--- src/rtl/load_arbiter.sv ---
// Round-robin arbiter sharing one serial load/run link among N_REQ loader masters,
// with a forced-idle gap between sessions and a run-mode watchdog abort.
`timescale 1ns/1ps
module load_arbiter #(
  parameter int N_REQ      = 2,
  parameter int GAP_CYCLES = 2,
  parameter int TIMEOUT    = 1024
) (
  input  logic               clk,
  input  logic               rst,
  input  logic [N_REQ-1:0]   req,
  input  logic [N_REQ-1:0]   mosi_in,
  input  logic [2*N_REQ-1:0] mode_in,
  input  logic               done_in,
  output logic [N_REQ-1:0]   done_out,
  output logic [N_REQ-1:0]   grant,
  output logic               mosi_out,
  output logic [1:0]         mode_out,
  output logic               busy,
  output logic               timeout_err
);

  localparam int IW = (N_REQ > 1) ? $clog2(N_REQ) : 1;
  localparam int TW = $clog2(TIMEOUT + 1);
  localparam int GW = (GAP_CYCLES > 1) ? $clog2(GAP_CYCLES) : 1;

  localparam logic [TW-1:0]    TLAST = TW'(TIMEOUT - 1);
  localparam logic [GW-1:0]    GLAST = (GAP_CYCLES > 0) ? GW'(GAP_CYCLES - 1) : '0;
  localparam logic [N_REQ-1:0] ONE   = N_REQ'(1);

  typedef enum logic [1:0] {IDLE, GRANT, GAP} state_t;

  state_t            state;
  logic [IW-1:0]     gidx;
  logic [IW-1:0]     rr_ptr;
  logic [N_REQ-1:0]  abort_mask;
  logic [TW-1:0]     tcnt;
  logic [GW-1:0]     gcnt;

  logic [N_REQ-1:0]  eligible;
  logic [N_REQ-1:0]  mask_next;
  logic              win_found;
  logic [IW-1:0]     win_idx;
  int unsigned       cand;
  logic              g_mosi;
  logic [1:0]        g_mode;
  logic              run_cycle;
  logic              abort;

  assign eligible = req & ~abort_mask;

  // First eligible master strictly after rr_ptr, wrapping modulo N_REQ.
  always_comb begin
    win_found = 1'b0;
    win_idx   = '0;
    cand      = 0;
    for (int unsigned k = 1; k <= N_REQ; k++) begin
      cand = (int'(rr_ptr) + k) % N_REQ;
      if (!win_found && eligible[cand[IW-1:0]]) begin
        win_found = 1'b1;
        win_idx   = cand[IW-1:0];
      end
    end
  end

  always_comb begin
    g_mosi = mosi_in[gidx];
    g_mode = mode_in[{gidx, 1'b0} +: 2];
  end

  assign run_cycle   = (state == GRANT) && (g_mode == 2'b11) && !done_in;
  assign abort       = run_cycle && (tcnt == TLAST);
  assign timeout_err = abort;
  assign busy        = (state != IDLE);

  always_comb begin
    mosi_out = 1'b0;
    mode_out = 2'b00;
    done_out = '0;
    if (state == GRANT) begin
      mosi_out       = g_mosi;
      mode_out       = g_mode;
      done_out[gidx] = done_in;
    end
  end

  // An abort on the same edge as a req drop still leaves the master masked.
  always_comb begin
    mask_next = abort_mask & req;
    if (abort) mask_next[gidx] = 1'b1;
  end

  always_ff @(posedge clk or posedge rst) begin
    if (rst) begin
      state      <= IDLE;
      grant      <= '0;
      gidx       <= '0;
      rr_ptr     <= IW'(N_REQ - 1);
      abort_mask <= '0;
      tcnt       <= '0;
      gcnt       <= '0;
    end else begin
      abort_mask <= mask_next;
      case (state)
        IDLE: begin
          tcnt <= '0;
          if (win_found) begin
            grant  <= ONE << win_idx;
            gidx   <= win_idx;
            rr_ptr <= win_idx;
            state  <= GRANT;
          end
        end
        GRANT: begin
          if (abort || !req[gidx]) begin
            grant <= '0;
            tcnt  <= '0;
            gcnt  <= '0;
            state <= GAP;
          end else if (run_cycle) begin
            if (tcnt != '1) tcnt <= tcnt + 1'b1;
          end else begin
            tcnt <= '0;
          end
        end
        GAP: begin
          if (GAP_CYCLES == 0 || gcnt == GLAST) begin
            gcnt  <= '0;
            state <= IDLE;
          end else begin
            gcnt <= gcnt + 1'b1;
          end
        end
        default: begin
          grant <= '0;
          state <= IDLE;
        end
      endcase
    end
  end

endmodule

--- config.mk ---
export PLATFORM = asap7
export DESIGN_NAME = load_arbiter
export DESIGN_NICKNAME = d
export VERILOG_FILES = /design/src/rtl/load_arbiter.sv
export SDC_FILE = /design/constraint.sdc
export NUM_CORES = 1
export LEC_CHECK = 0
export BUFFER_PORTS_ARGS = -buffer_cell BUFx2_ASAP7_75t_R
export CAP_MARGIN = 10
export CORE_MARGIN = 1
export CORE_UTILIZATION = 30
export CORNER = BC
export CTS_BUF_LIST = BUFx4_ASAP7_75t_R
export DETAILED_ROUTE_END_ITERATION = 7
export GPL_TIMING_DRIVEN = 0
export HOLD_SLACK_MARGIN = 5.0
export SYNTH_ARGS = -nofsm -noshare
export SYNTH_HDL_FRONTEND = slang
export SYNTH_SLANG_ARGS = --single-unit
--- constraint.sdc ---
# times in ps, capacitances in fF
create_clock -name clk -period 350 [get_ports clk]
set_input_delay 35 -clock clk [delete_from_list [all_inputs] [get_ports clk]]
set_output_delay 35 -clock clk [all_outputs]
set_load 1 [all_outputs]
### Word level (Yosys, flattened, before mapping)

Cells that the tools add are included.

| storage, ports and cells | value |
|---|---|
| register bits after elaboration | 20 |
| input port bits | 11 |

| operators by class | value |
|---|---|
| bitwise operators | 6 |
| shift-type cells | 2 |
| mux-type cells | 32 |
| reduce and logical (&&, ||, !) cells | 18 |
| equality and inequality tests | 9 |
| order comparisons | 4 |
| add/subtract/negate cells | 4 |

Operators by type and width:

| cell | number |
|---|---|
| 11-bit 2-to-1 mux | 3 |
| 11-bit one-hot mux with 2 select lines | 1 |
| 1-bit 2-to-1 mux | 16 |
| 2-bit 2-to-1 mux | 8 |
| 2-bit one-hot mux with 3 select lines | 2 |
| 11-bit by 1-bit adder with 11-bit output, second input constant | 1 |
| 11-bit by 10-bit == test with 1-bit output, second input constant | 1 |
| 11-bit inequality test, second input constant | 1 |
| 2-bit bitwise AND | 3 |
| 1-bit by 2-bit less-than comparator with 1-bit output, second input constant | 3 |
| 2-bit AND reduction | 3 |
| 3-bit AND reduction | 2 |
| 2-bit nonzero test | 3 |
| 1-bit logical AND | 5 |
| 2-bit == test, second input constant | 2 |
| 2-bit inequality test, second input constant | 2 |
| 4-bit by 2-bit inequality test with 1-bit output, second input constant | 1 |
| 4-bit by 3-bit indexed part select with 2-bit output | 1 |
| 1-bit adder, second input constant | 3 |
| 1-bit zero test | 3 |
| 2-bit by 1-bit == test with 1-bit output, second input constant | 1 |
| 2-bit zero test | 1 |
| 2-bit by 1-bit inequality test with 1-bit output, second input constant | 1 |
| 2-bit NOT | 1 |
| 7 further kinds | 7 |

### Depth between registers and ports, before layout

Gate-level depths: netlist of run 1.

| depth | value |
|---|---|
| depth in word-level cells | 11 |
| gate-level depth with buffers | 8 |

### Worst setup path after synthesis of run 1

No wires, ideal clock.

| path | value |
|---|---|
| path type | register to register |
| start point | register gidx |
| end point | register tcnt[6] |
| arrival time | 203.7 ps |
| setup time | 15.4 ps |
| data required time | 334.6 ps |
| setup slack | 130.9 ps |
| stages on the path, launching flop included | 9 |
| buffers on the path | 2 |
| cells stage by stage | DFFASRHQNx1 -> INVx2 -> AOI21x1 -> OR4x1 -> BUFx3 -> OR2x2 -> BUFx3 -> OR4x1 -> OAI21x1 |

| between the ends | value |
|---|---|
| cells in the longest elaborated chain, start to end | 8 |
| elaborated cells between the ends (all ways) | 14 |
| classes of those cells | eq/ne: 2; shift: 1; mux: 5; reduce/logical: 6 |

Ends and longest elaborated chain:

| item | RTL line | source |
|---|---|---|
| start, declared | 34 | `logic [IW-1:0] gidx;` |
| start signal, assigned | 109 | `gidx <= win_idx;` |
| 4-bit by 3-bit indexed part select with 2-bit output | 68 | `g_mode = mode_in[{gidx, 1'b0} +: 2];` |
| 2-bit == test | 71 | `assign run_cycle = (state == GRANT) && (g_mode == 2'b11) && !done_in;` |
| 1-bit logical AND (2 in a row) | 71 |  |
| 1-bit logical AND | 72 | `assign abort = run_cycle && (tcnt == TLAST);` |
| 1-bit logical OR | 115 | `if (abort \|\| !req[gidx]) begin` |
| 4-bit by 2-bit inequality test with 1-bit output (no line) / 11-bit 2-to-1 mux (equally long branches) | n/a |  |
| 2-bit AND reduction (no line) / 11-bit one-hot mux with 2 select lines (equally long branches) | n/a |  |
| end signal, assigned | 121 | `if (tcnt != '1) tcnt <= tcnt + 1'b1;` |
| end, declared | 37 | `logic [TW-1:0] tcnt;` |

Parallel ways exist; a longest one is shown, timed or not. The select of a mux whose other input is x is not followed.
A chain may end at the register's enable or synchronous reset.

### Final worst setup path of run 1

| path | value |
|---|---|
| start point | register tcnt[1] |
| end point | output port timeout_err |

| between the ends | value |
|---|---|
| cells in the longest elaborated chain, start to end | 2 |

Ends and longest elaborated chain:

| item | RTL line | source |
|---|---|---|
| 11-bit by 10-bit == test with 1-bit output | 72 |  |
| 1-bit logical AND | 72 |  |
| end, declared | 20 | `output logic timeout_err` |

No other way between the ends.

==> flow_metrics.py, run 1 <==
metrics = {
    "clocking": {
        "numCtsBuffers": 3,
        "holdBufCountCts": 0,
        "cts_tree": "built",
        "clock_latency_ps": 39,
        "ctsResizeCount": 0,
        "post-cts-setup-buffers": 0,
        "cts.sinks": 20,
        "root_buffer": "BUFx4",
        "h-tree-depth": 1,
        "clockBufferDepth": 2,
        "clkTransAtPathRegs_ps": 18,
    },
    "sta": {
        "drv_slew": 0,
        "post-route-min-period_ps": 269.3,
        "slew_headroom_pct": 59.81,
        "tightest_slew_ps": 128.6,
        "final_min_period_over_clock_period_pct": 76.93,
        "finClkSkew_ps": 2.132,
        "fin_tns_setup_ps": 0,
        "finalSetupViolations": 0,
        "hold_violations": 0,
        "max_clock_freq_ghz": 3.714,
        "rsz0062_at_grt": "false",
    },
    "routing": {
        "wl_m3_um": 153,
        "ant_nets": 0,
        "drt_pass1_iterations": 6,
        "wl_m4_um": 36,
        "wl_per_cell_um": 1.443,
        "drt-initial-drc-count": 30,
        "wl_um": 329,
        "vias": 1282,
        "detail_route.drc_violations": 0,
        "viasPerCell": 5.623,
        "routedLengthm2_um": 134,
    },
    "global_routing": {
        "grt_pass1_wl_um": 548,
        "track_usage_pct": 4.394,
        "grt_overflow_total": 0,
        "use_m4_pct": 2.974,
        "grt_start_max_net_pins": 21,
        "busiest_layer": "M2",
        "grt_pass1_vias": 1203,
        "grtUsagem2_pct": 9.357,
        "use_m3_pct": 8.339,
    },
    "die": {
        "core_um2": 58.38,
        "fp-row-count": 28,
        "initial_core_util_pct": 31.27,
        "die_h_um": 9.800,
        "dieArea_um2": 96.04,
        "io_pins": 20,
        "die_w_um": 9.800,
    },
    "finish": {
        "drive_gt1_share_pct": 33.72,
        "fin_nets": 184,
        "area_growth_pct": 23.08,
        "insertedDiodeCount": 0,
        "layout_common_cells": "BUFx2, DFFASRHQNx1, TIEHIx1, INVx1, AO21x1",
        "stdcell_area_um2": 22.47,
    },
    "pwr": {
        "clkPwrFrac_pct": 15.8,
        "vdd_drop_max_mv": 2.787,
        "combPwrFrac_pct": 54.8,
        "p_leak_nw": 10.53,
        "p_sw_mw": 0.1279,
        "swShare_pct": 40.46,
        "p_int_mw": 0.1882,
        "pwr-share-seq_pct": 29.4,
        "powerDensity_mw_per_mm2": 14070,
    },
    "synth": {
        "netlist_area_um2": 18.25,
        "syn-instance-count": 130,
        "ys_seq_area_share_pct": 41.53,
        "avgSynthCellArea_um2": 0.1404,
        "post_synth_num_cell_types": 33,
        "yosys_register_bits": 20,
        "yosys_warnings": 1,
    },
    "critical_path": {
        "critPathLaunchType": "flop",
        "end_kind": "primary output",
        "worstPathArrival_ps": 234,
        "r2r-start": "gidx$_DFFE_PP0P_",
        "crit_fanout": 5,
        "crit_path_start": "tcnt[1]$_DFFE_PP0P_",
        "critPathRequiredTime_ps": 315,
        "path_class": "reg -> out",
    },
    "placed_design": {
        "place.gp.congestion": 0.5225,
        "place_area_um2": 22.10,
        "port_buffers": 19,
        "hpwl_um": 248.8,
    },
    "min_path": {
        "min_from": "req[1]",
        "hold_path.class": "in -> reg",
    },
    "run": {
        "max_cap_viol_count": 0,
    },
    "outcome": {
        "status": "finished, final reports clean",
    },
}
==> stage by stage <==
stage / setup slack, ps / hold slack [ps] / power (mW) / cells / util, %
detailed placement: 119.1 / 43.59 / 0.2690 / 224 / 37.86
CTS: 79.53 / 9.488 / 0.3190 / 228 / 38.49
finish: 80.74 / 9.374 / 0.3161 / 228 / 38.49
global placement: 117.6 / 43.13 / 0.2687 / 224 / 37.86
floorplan: 130.9 / 38.40 / 0.2376 / 149 / -
global route: 74.65 / 9.249 / 0.3301 / 228 / 38.49
==> critical path, cell delays in order (launching register included) <==
cell,delay (ps)
DFFASRHQNx1,58
OR4x2,42
OR2x6,25
NOR3x2,13
AND5x2,37
BUFx2,18
==> power by group through the flow <==
stage	Clock [mW]	Sequential [mW]	Combinational (mW)
2_1_floorplan	0	0.0932	0.144
6_report	0.0499	0.0930	0.173
3_5_place_dp	0	0.0949	0.174
4_1_cts	0.0512	0.0932	0.175
3_3_place_gp	0	0.0949	0.174
5_1_grt	0.0530	0.0943	0.183
==> area by class of cell <==
cell class	count	area, um^2
Buffer	4	0.3353
Clock buffer	3	0.3062
Clock inverter	1	0.05832
Fill cell	304	35.91
Inverter	16	0.7144
Multi-Input combinational cell	89	9.579
Sequential cell	20	7.582
Tap cell	56	1.633
Tie cell	20	0.8748
Timing Repair Buffer	19	1.385
==> final timing paths <==
path	endpoint	slack [ps]	cells after the start
setup / recovery	timeout_err	81	5
hold / removal	abort_mask[1]$_DFF_PP0_	9	2
setup reg to reg	tcnt[6]$_DFFE_PP0P_	116	8
hold reg to reg	tcnt[6]$_DFFE_PP0P_	44	1
max in group asynchronous	rr_ptr$_DFFE_PP1P_	277	2
min in group asynchronous	tcnt[2]$_DFFE_PP0P_	24	2
==> synthesized netlist by cell type <==
| library cell | number | area share, % |
|---|---|---|
| AOI21x1 | 5 | 3.2 |
| AND2x2 | 8 | 3.8 |
| OR4x1 | 4 | 2.2 |
| AO221x2 | 1 | 0.88 |
| AO21x2 | 1 | 0.56 |
| OA211x2 | 1 | 0.64 |
| OR2x6 | 1 | 0.96 |
| OR3x1 | 3 | 1.4 |
| INVx1 | 15 | 3.6 |
| NAND2x1 | 5 | 2.4 |
| OAI22x1 | 2 | 1.6 |
| NOR3x1 | 1 | 0.88 |
| OA21x2 | 10 | 5.6 |
| INVx2 | 1 | 0.32 |
| AO22x1 | 2 | 1.4 |
| BUFx2 | 1 | 0.40 |
| AND5x2 | 1 | 1.6 |
| NOR3x2 | 1 | 1.6 |
| AO32x1 | 2 | 1.3 |
| OR4x2 | 1 | 0.64 |
| AO21x1 | 15 | 7.2 |
| TIEHIx1 | 1 | 0.24 |
| NOR2x2 | 1 | 0.80 |
| NAND3x1 | 1 | 0.88 |
| DFFASRHQNx1 | 20 | 42 |
| BUFx3 | 3 | 1.4 |
| OR3x4 | 1 | 0.72 |
| AND4x1 | 1 | 0.56 |
| OR2x2 | 2 | 0.96 |
| OAI21x1 | 7 | 4.5 |
| AND3x1 | 6 | 2.9 |
| NOR2x1 | 5 | 2.4 |
| XOR2x2 | 1 | 0.88 |
==> cell families after synthesis <==
family / share of synthesized area [%]
xor gates and xnor gates: 0.8786
DFF: 41.53
buffers and inverters: 5.751
and+or+nand+nor: 24.76
AOI/OAI and AO/OA: 26.84
other: 0.2396
==> routing by layer <==
layer  share of wire [%]  up-vias
M3                    47       51
M1                     -      517
M5                  0.91        0
M6                     0        0
M2                    41      708
M4                    11        6
M7                     0        -
==> sequential cells by signal, indices dropped and copies added (netlist names) <==
signal and count:
grant 2, abort_mask 2, tcnt 11, state 2
gcnt 1, rr_ptr 1, gidx 1
(Power assumes the default switching activity.)
==> inputs of run 2 (changes only) <==
- clock period: 350 -> 250 ps (I/O delays scaled with it)
==> flow_metrics.py, run 2 (synthesis gave the netlist of run 1 again) <==
metrics = {
    "routing": {
        "drt_pass1_iterations": 2,
        "vias": 1314,
        "ant_nets": 0,
        "detail_route.drc_violations": 0,
        "wl_um": 341,
        "wl_per_cell_um": 1.451,
        "routedLengthm2_um": 141,
        "wl_m4_um": 33,
        "wl_m3_um": 162,
        "drt-initial-drc-count": 30,
        "viasPerCell": 5.591,
    },
    "critical_path": {
        "crit_path_start": "tcnt[6]$_DFFE_PP0P_",
        "critPathLaunchType": "flop",
        "end_kind": "primary output",
        "critPathRequiredTime_ps": 225,
        "r2r-start": "gidx$_DFFE_PP0P_",
        "rrSetupSlack_ps": 16,
        "crit_path_end": "timeout_err",
        "crit_fanout": 5,
        "reg2reg_to": "tcnt[6]$_DFFE_PP0P_",
        "ff2ff_path_depth": 8,
        "worstPathArrival_ps": 220,
        "path_class": "reg -> out",
    },
    "pwr": {
        "pwr-share-seq_pct": 29.1,
        "clkPwrFrac_pct": 15.8,
        "p_int_mw": 0.2647,
        "swShare_pct": 40.58,
        "p_total_mw": 0.4455,
        "powerDensity_mw_per_mm2": 19330,
        "p_leak_nw": 11.40,
        "vdd_drop_max_mv": 3.940,
        "combPwrFrac_pct": 55.1,
        "p_sw_mw": 0.1808,
    },
    "global_routing": {
        "grt_overflow_total": 0,
        "grt_pass1_wl_um": 570,
        "track_usage_pct": 4.549,
        "grt_pass1_vias": 1255,
        "grt_start_max_net_pins": 21,
    },
    "sta": {
        "final_min_period_over_clock_period_pct": 97.86,
        "finClkSkew_ps": 2.175,
        "rsz0062_at_grt": "false",
        "tightest_slew_ps": 132.3,
        "max_clock_freq_ghz": 4.087,
        "drv_slew": 0,
        "fin_tns_setup_ps": 0,
        "finalSetupViolations": 0,
        "slew_headroom_pct": 58.66,
        "post-route-min-period_ps": 244.7,
        "hold_violations": 0,
    },
    "finish": {
        "largest_reg_flops": 11,
        "insertedDiodeCount": 0,
        "layout_common_cells": "BUFx2, DFFASRHQNx1, TIEHIx1, INVx1, AO21x1",
        "top_register": "tcnt",
        "drive_gt1_share_pct": 36.31,
        "area_growth_pct": 26.28,
        "fin_nets": 191,
        "fin_util_pct": 39.49,
        "final_common_cell": "BUFx2",
    },
    "die": {
        "initial_core_util_pct": 31.27,
        "core_um2": 58.38,
        "die_h_um": 9.800,
        "fp-row-count": 28,
        "io_pins": 20,
        "die_w_um": 9.800,
        "dieArea_um2": 96.04,
    },
    "clocking": {
        "clkTransAtPathRegs_ps": 18,
        "clockBufferDepth": 2,
        "numCtsBuffers": 3,
        "h-tree-depth": 1,
        "clock_latency_ps": 39,
        "cts_tree": "built",
        "cts.sinks": 20,
        "ctsResizeCount": 0,
        "root_buffer": "BUFx4",
    },
    "placed_design": {
        "port_buffers": 19,
        "hpwl_um": 248.8,
        "place.gp.congestion": 0.5225,
    },
    "min_path": {
        "hold_path.class": "in -> reg",
    },
    "outcome": {
        "status": "finished, final reports clean",
    },
    "run": {
        "max_cap_viol_count": 0,
    },
}
run 2: area by class of cell:
cell class,count,area [um^2]
Buffer,4,0.3353
Clock buffer,3,0.3062
Clock inverter,1,0.05832
Fill cell,307,35.33
Inverter,16,0.7144
Multi-Input combinational cell,89,9.579
Sequential cell,20,7.582
Tap cell,56,1.633
Tie cell,20,0.8748
Timing Repair Buffer,26,1.968
run 2: layer usage:
| layer | share of wire, % | vias to the layer above | track usage, % |
|---|---|---|---|
| M7 | 0 | - | 0 |
| M6 | 0 | 0 | 0 |
| M5 | 0.88 | 0 | 0.8297 |
| M4 | 9.7 | 4 | 2.974 |
| M3 | 48 | 47 | 8.854 |
| M2 | 41 | 732 | 9.547 |
| M1 | - | 531 | - |
run 2: worst max-delay path, cell delays in order (launching register included):
cell and delay (ps):
DFFASRHQNx1 53, OR4x1 34, OR2x6 23, NOR3x2 13
AND5x2 37, BUFx2 18
run 2: per-stage QoR:
| step | std cells | hold WS (ps) | cell area [um^2] | setup WS, ps |
|---|---|---|---|---|
| CTS | 235 | 11.31 | 23.05 | 5.585 |
| detailed placement | 224 | 43.02 | 22.10 | 19.09 |
| global placement | 224 | 42.98 | 22.10 | 17.61 |
| global route | 235 | 11.27 | 23.05 | 0.4413 |
| floorplan | 149 | 28.40 | 19.09 | 30.91 |
| finish | 235 | 11.05 | 23.05 | 5.338 |
run 2: worst min path at each step:
stage	cells past startpoint	from	to
floorplan	1	req[0]	abort_mask[0]$_DFF_PP0_
global placement	2	req[0]	abort_mask[0]$_DFF_PP0_
detailed placement	2	req[1]	abort_mask[1]$_DFF_PP0_
CTS	3	req[1]	abort_mask[1]$_DFF_PP0_
global route	3	req[1]	abort_mask[1]$_DFF_PP0_
finish	3	req[1]	abort_mask[1]$_DFF_PP0_
run 2: what timing repair did:
action                     CTS  global route
setup endpoints to repair    1             0
setup buffers                5             0
hold buffers                 2             0
hold endpoints to repair     2             0
run 2: power by group through the flow:
stage / Sequential (mW) / Clock, mW / Combinational, mW
after floorplan: 0.130 / 0 / 0.202
after CTS: 0.130 / 0.0717 / 0.247
after detailed placement: 0.133 / 0 / 0.244
final: 0.130 / 0.0705 / 0.245
after global placement: 0.133 / 0 / 0.243
after global routing: 0.131 / 0.0742 / 0.258
==> inputs of run 3 (changes only) <==
- BUFFER_PORTS_ARGS: -buffer_cell BUFx2_ASAP7_75t_R -> -buffer_cell BUFx4_ASAP7_75t_R
==> flow_metrics.py, run 3 (synthesis gave the netlist of run 1 again) <==
metrics = {
    "outcome": {
        "status": "finished, final reports clean",
    },
    "pwr": {
        "clkPwrFrac_pct": 14.2,
        "p_sw_mw": 0.1773,
        "p_leak_nw": 12.61,
        "combPwrFrac_pct": 57.3,
        "p_int_mw": 0.2777,
        "vdd_drop_max_mv": 4.402,
        "swShare_pct": 38.96,
        "pwr-share-seq_pct": 28.6,
        "powerDensity_mw_per_mm2": 19040,
    },
    "sta": {
        "final_min_period_over_clock_period_pct": 97.06,
        "drv_slew": 0,
        "tightest_slew_ps": 127.5,
        "rsz0062_at_grt": "false",
        "finClkSkew_ps": 2.134,
        "slew_headroom_pct": 60.16,
        "finalSetupViolations": 0,
        "hold_violations": 0,
        "fin_tns_setup_ps": 0,
        "holdWs_ps": 16.51,
        "max_clock_freq_ghz": 4.121,
        "post-route-min-period_ps": 242.6,
    },
    "routing": {
        "wl_um": 350,
        "wl_per_cell_um": 1.471,
        "ant_nets": 0,
        "drt_pass1_iterations": 3,
        "viasPerCell": 5.630,
        "vias": 1340,
        "detail_route.drc_violations": 0,
        "drt-initial-drc-count": 19,
    },
    "finish": {
        "layout_common_cells": "BUFx4, DFFASRHQNx1, TIEHIx1, INVx1, AO21x1",
        "area_growth_pct": 30.91,
        "fin_util_pct": 40.93,
        "final_common_cell": "BUFx4",
        "largest_reg_flops": 11,
        "final_cells": 238,
        "insertedDiodeCount": 0,
        "stdcell_area_um2": 23.90,
        "top_register": "tcnt",
        "fin_nets": 195,
        "drive_gt1_share_pct": 37.36,
    },
    "critical_path": {
        "worstPathArrival_ps": 218,
        "r2r-start": "gidx$_DFFE_PP0P_",
        "crit_path_start": "tcnt[3]$_DFFE_PP0P_",
        "rrSetupSlack_ps": 13,
        "crit_fanout": 5,
        "reg2reg_to": "tcnt[6]$_DFFE_PP0P_",
        "critPathRequiredTime_ps": 225,
        "crit_slowest_cell": "DFFASRHQNx1",
        "path_class": "reg -> out",
        "crit_chain": "OR4x2 -> OR2x6 -> NOR3x2 -> AND5x2 -> BUFx4",
        "ff2ff_path_depth": 8,
        "slowest_delay_ps": 48,
        "end_kind": "primary output",
        "crit_path_end": "timeout_err",
        "critPathLaunchType": "flop",
    },
    "global_routing": {
        "grt_pass1_wl_um": 581,
        "grt_overflow_total": 0,
        "grt_start_max_net_pins": 21,
        "track_usage_pct": 4.580,
        "grt_pass1_vias": 1322,
    },
    "die": {
        "die_h_um": 9.800,
        "io_pins": 20,
        "dieArea_um2": 96.04,
        "die_w_um": 9.800,
        "core_um2": 58.38,
        "initial_core_util_pct": 31.27,
        "fp-row-count": 28,
    },
    "clocking": {
        "clkTransAtPathRegs_ps": 16,
        "ctsResizeCount": 0,
        "root_buffer": "BUFx4",
        "cts_tree": "built",
        "clock_latency_ps": 39,
        "cts.sinks": 20,
        "clockBufferDepth": 2,
        "numCtsBuffers": 3,
        "h-tree-depth": 1,
    },
    "run": {
        "max_cap_viol_count": 0,
    },
    "placed_design": {
        "place.gp.congestion": 0.5298,
        "dp.cells": 224,
        "hpwl_um": 258.5,
        "place_area_um2": 22.66,
        "port_buffers": 19,
    },
    "min_path": {
        "hold_path.class": "in -> reg",
    },
}
[run 3: power groups by stage]
stage / clock network (mW) / logic, mW / registers [mW]
2_1_floorplan: 0 / 0.202 / 0.130
3_3_place_gp: 0 / 0.256 / 0.133
3_5_place_dp: 0 / 0.258 / 0.133
4_1_cts: 0.0662 / 0.262 / 0.130
5_1_grt: 0.0694 / 0.272 / 0.132
6_report: 0.0645 / 0.261 / 0.130
[run 3: stage by stage]
stage / power, mW / worst slack [ps]
final: 0.4550 / 7.351
after global routing: 0.4734 / 1.036
after CTS: 0.4583 / 1.816
after detailed placement: 0.3917 / 15.63
after global placement: 0.3887 / 18.85
after floorplan: 0.3326 / 30.91
[run 3: final cells by class]
class                   count  area [um^2]
repair buffers             30        2.872
fillers                   289        34.48
clock buffers               3       0.3062
well taps                  56        1.633
tie cells                  20       0.8748
inverters                  16       0.7144
plain buffers               4       0.3353
flip-flops and latches     20        7.582
multi-input cells          89        9.579
[run 3: critical path: cells and delay by family (launching register included)]
family,cells,cell delay (ps)
flops,1,48
simple gates,4,108
buf+inv,1,22
[run 3: worst min-delay path by stage]
stage,start,to,slack (ps),cells past startpoint
2_1_floorplan,req[0],abort_mask[0]$_DFF_PP0_,28,1
3_3_place_gp,tcnt[6]$_DFFE_PP0P_,tcnt[6]$_DFFE_PP0P_,43,1
3_5_place_dp,tcnt[2]$_DFFE_PP0P_,tcnt[2]$_DFFE_PP0P_,45,1
4_1_cts,req[0],abort_mask[0]$_DFF_PP0_,5,2
5_1_grt,req[1],abort_mask[1]$_DFF_PP0_,16,3
6_report,req[1],abort_mask[1]$_DFF_PP0_,17,3
[run 3: per-layer routing]
metal  track usage (%)  wire [um]  vias to the layer above
M2               9.478        132                      747
M6                   0          0                        0
M3               9.272        179                       52
M7                   0          0                        -
M5              0.9607          4                        0
M4               2.556         34                        4
M1                   -          -                      537
[run 3: what timing repair did]
action                                  CTS  global route
setup buffers                             5             4
hold buffers                              1             1
endpoints found under the setup margin    1             1
pin swaps                                 1             0
endpoints found under the hold margin     1             1
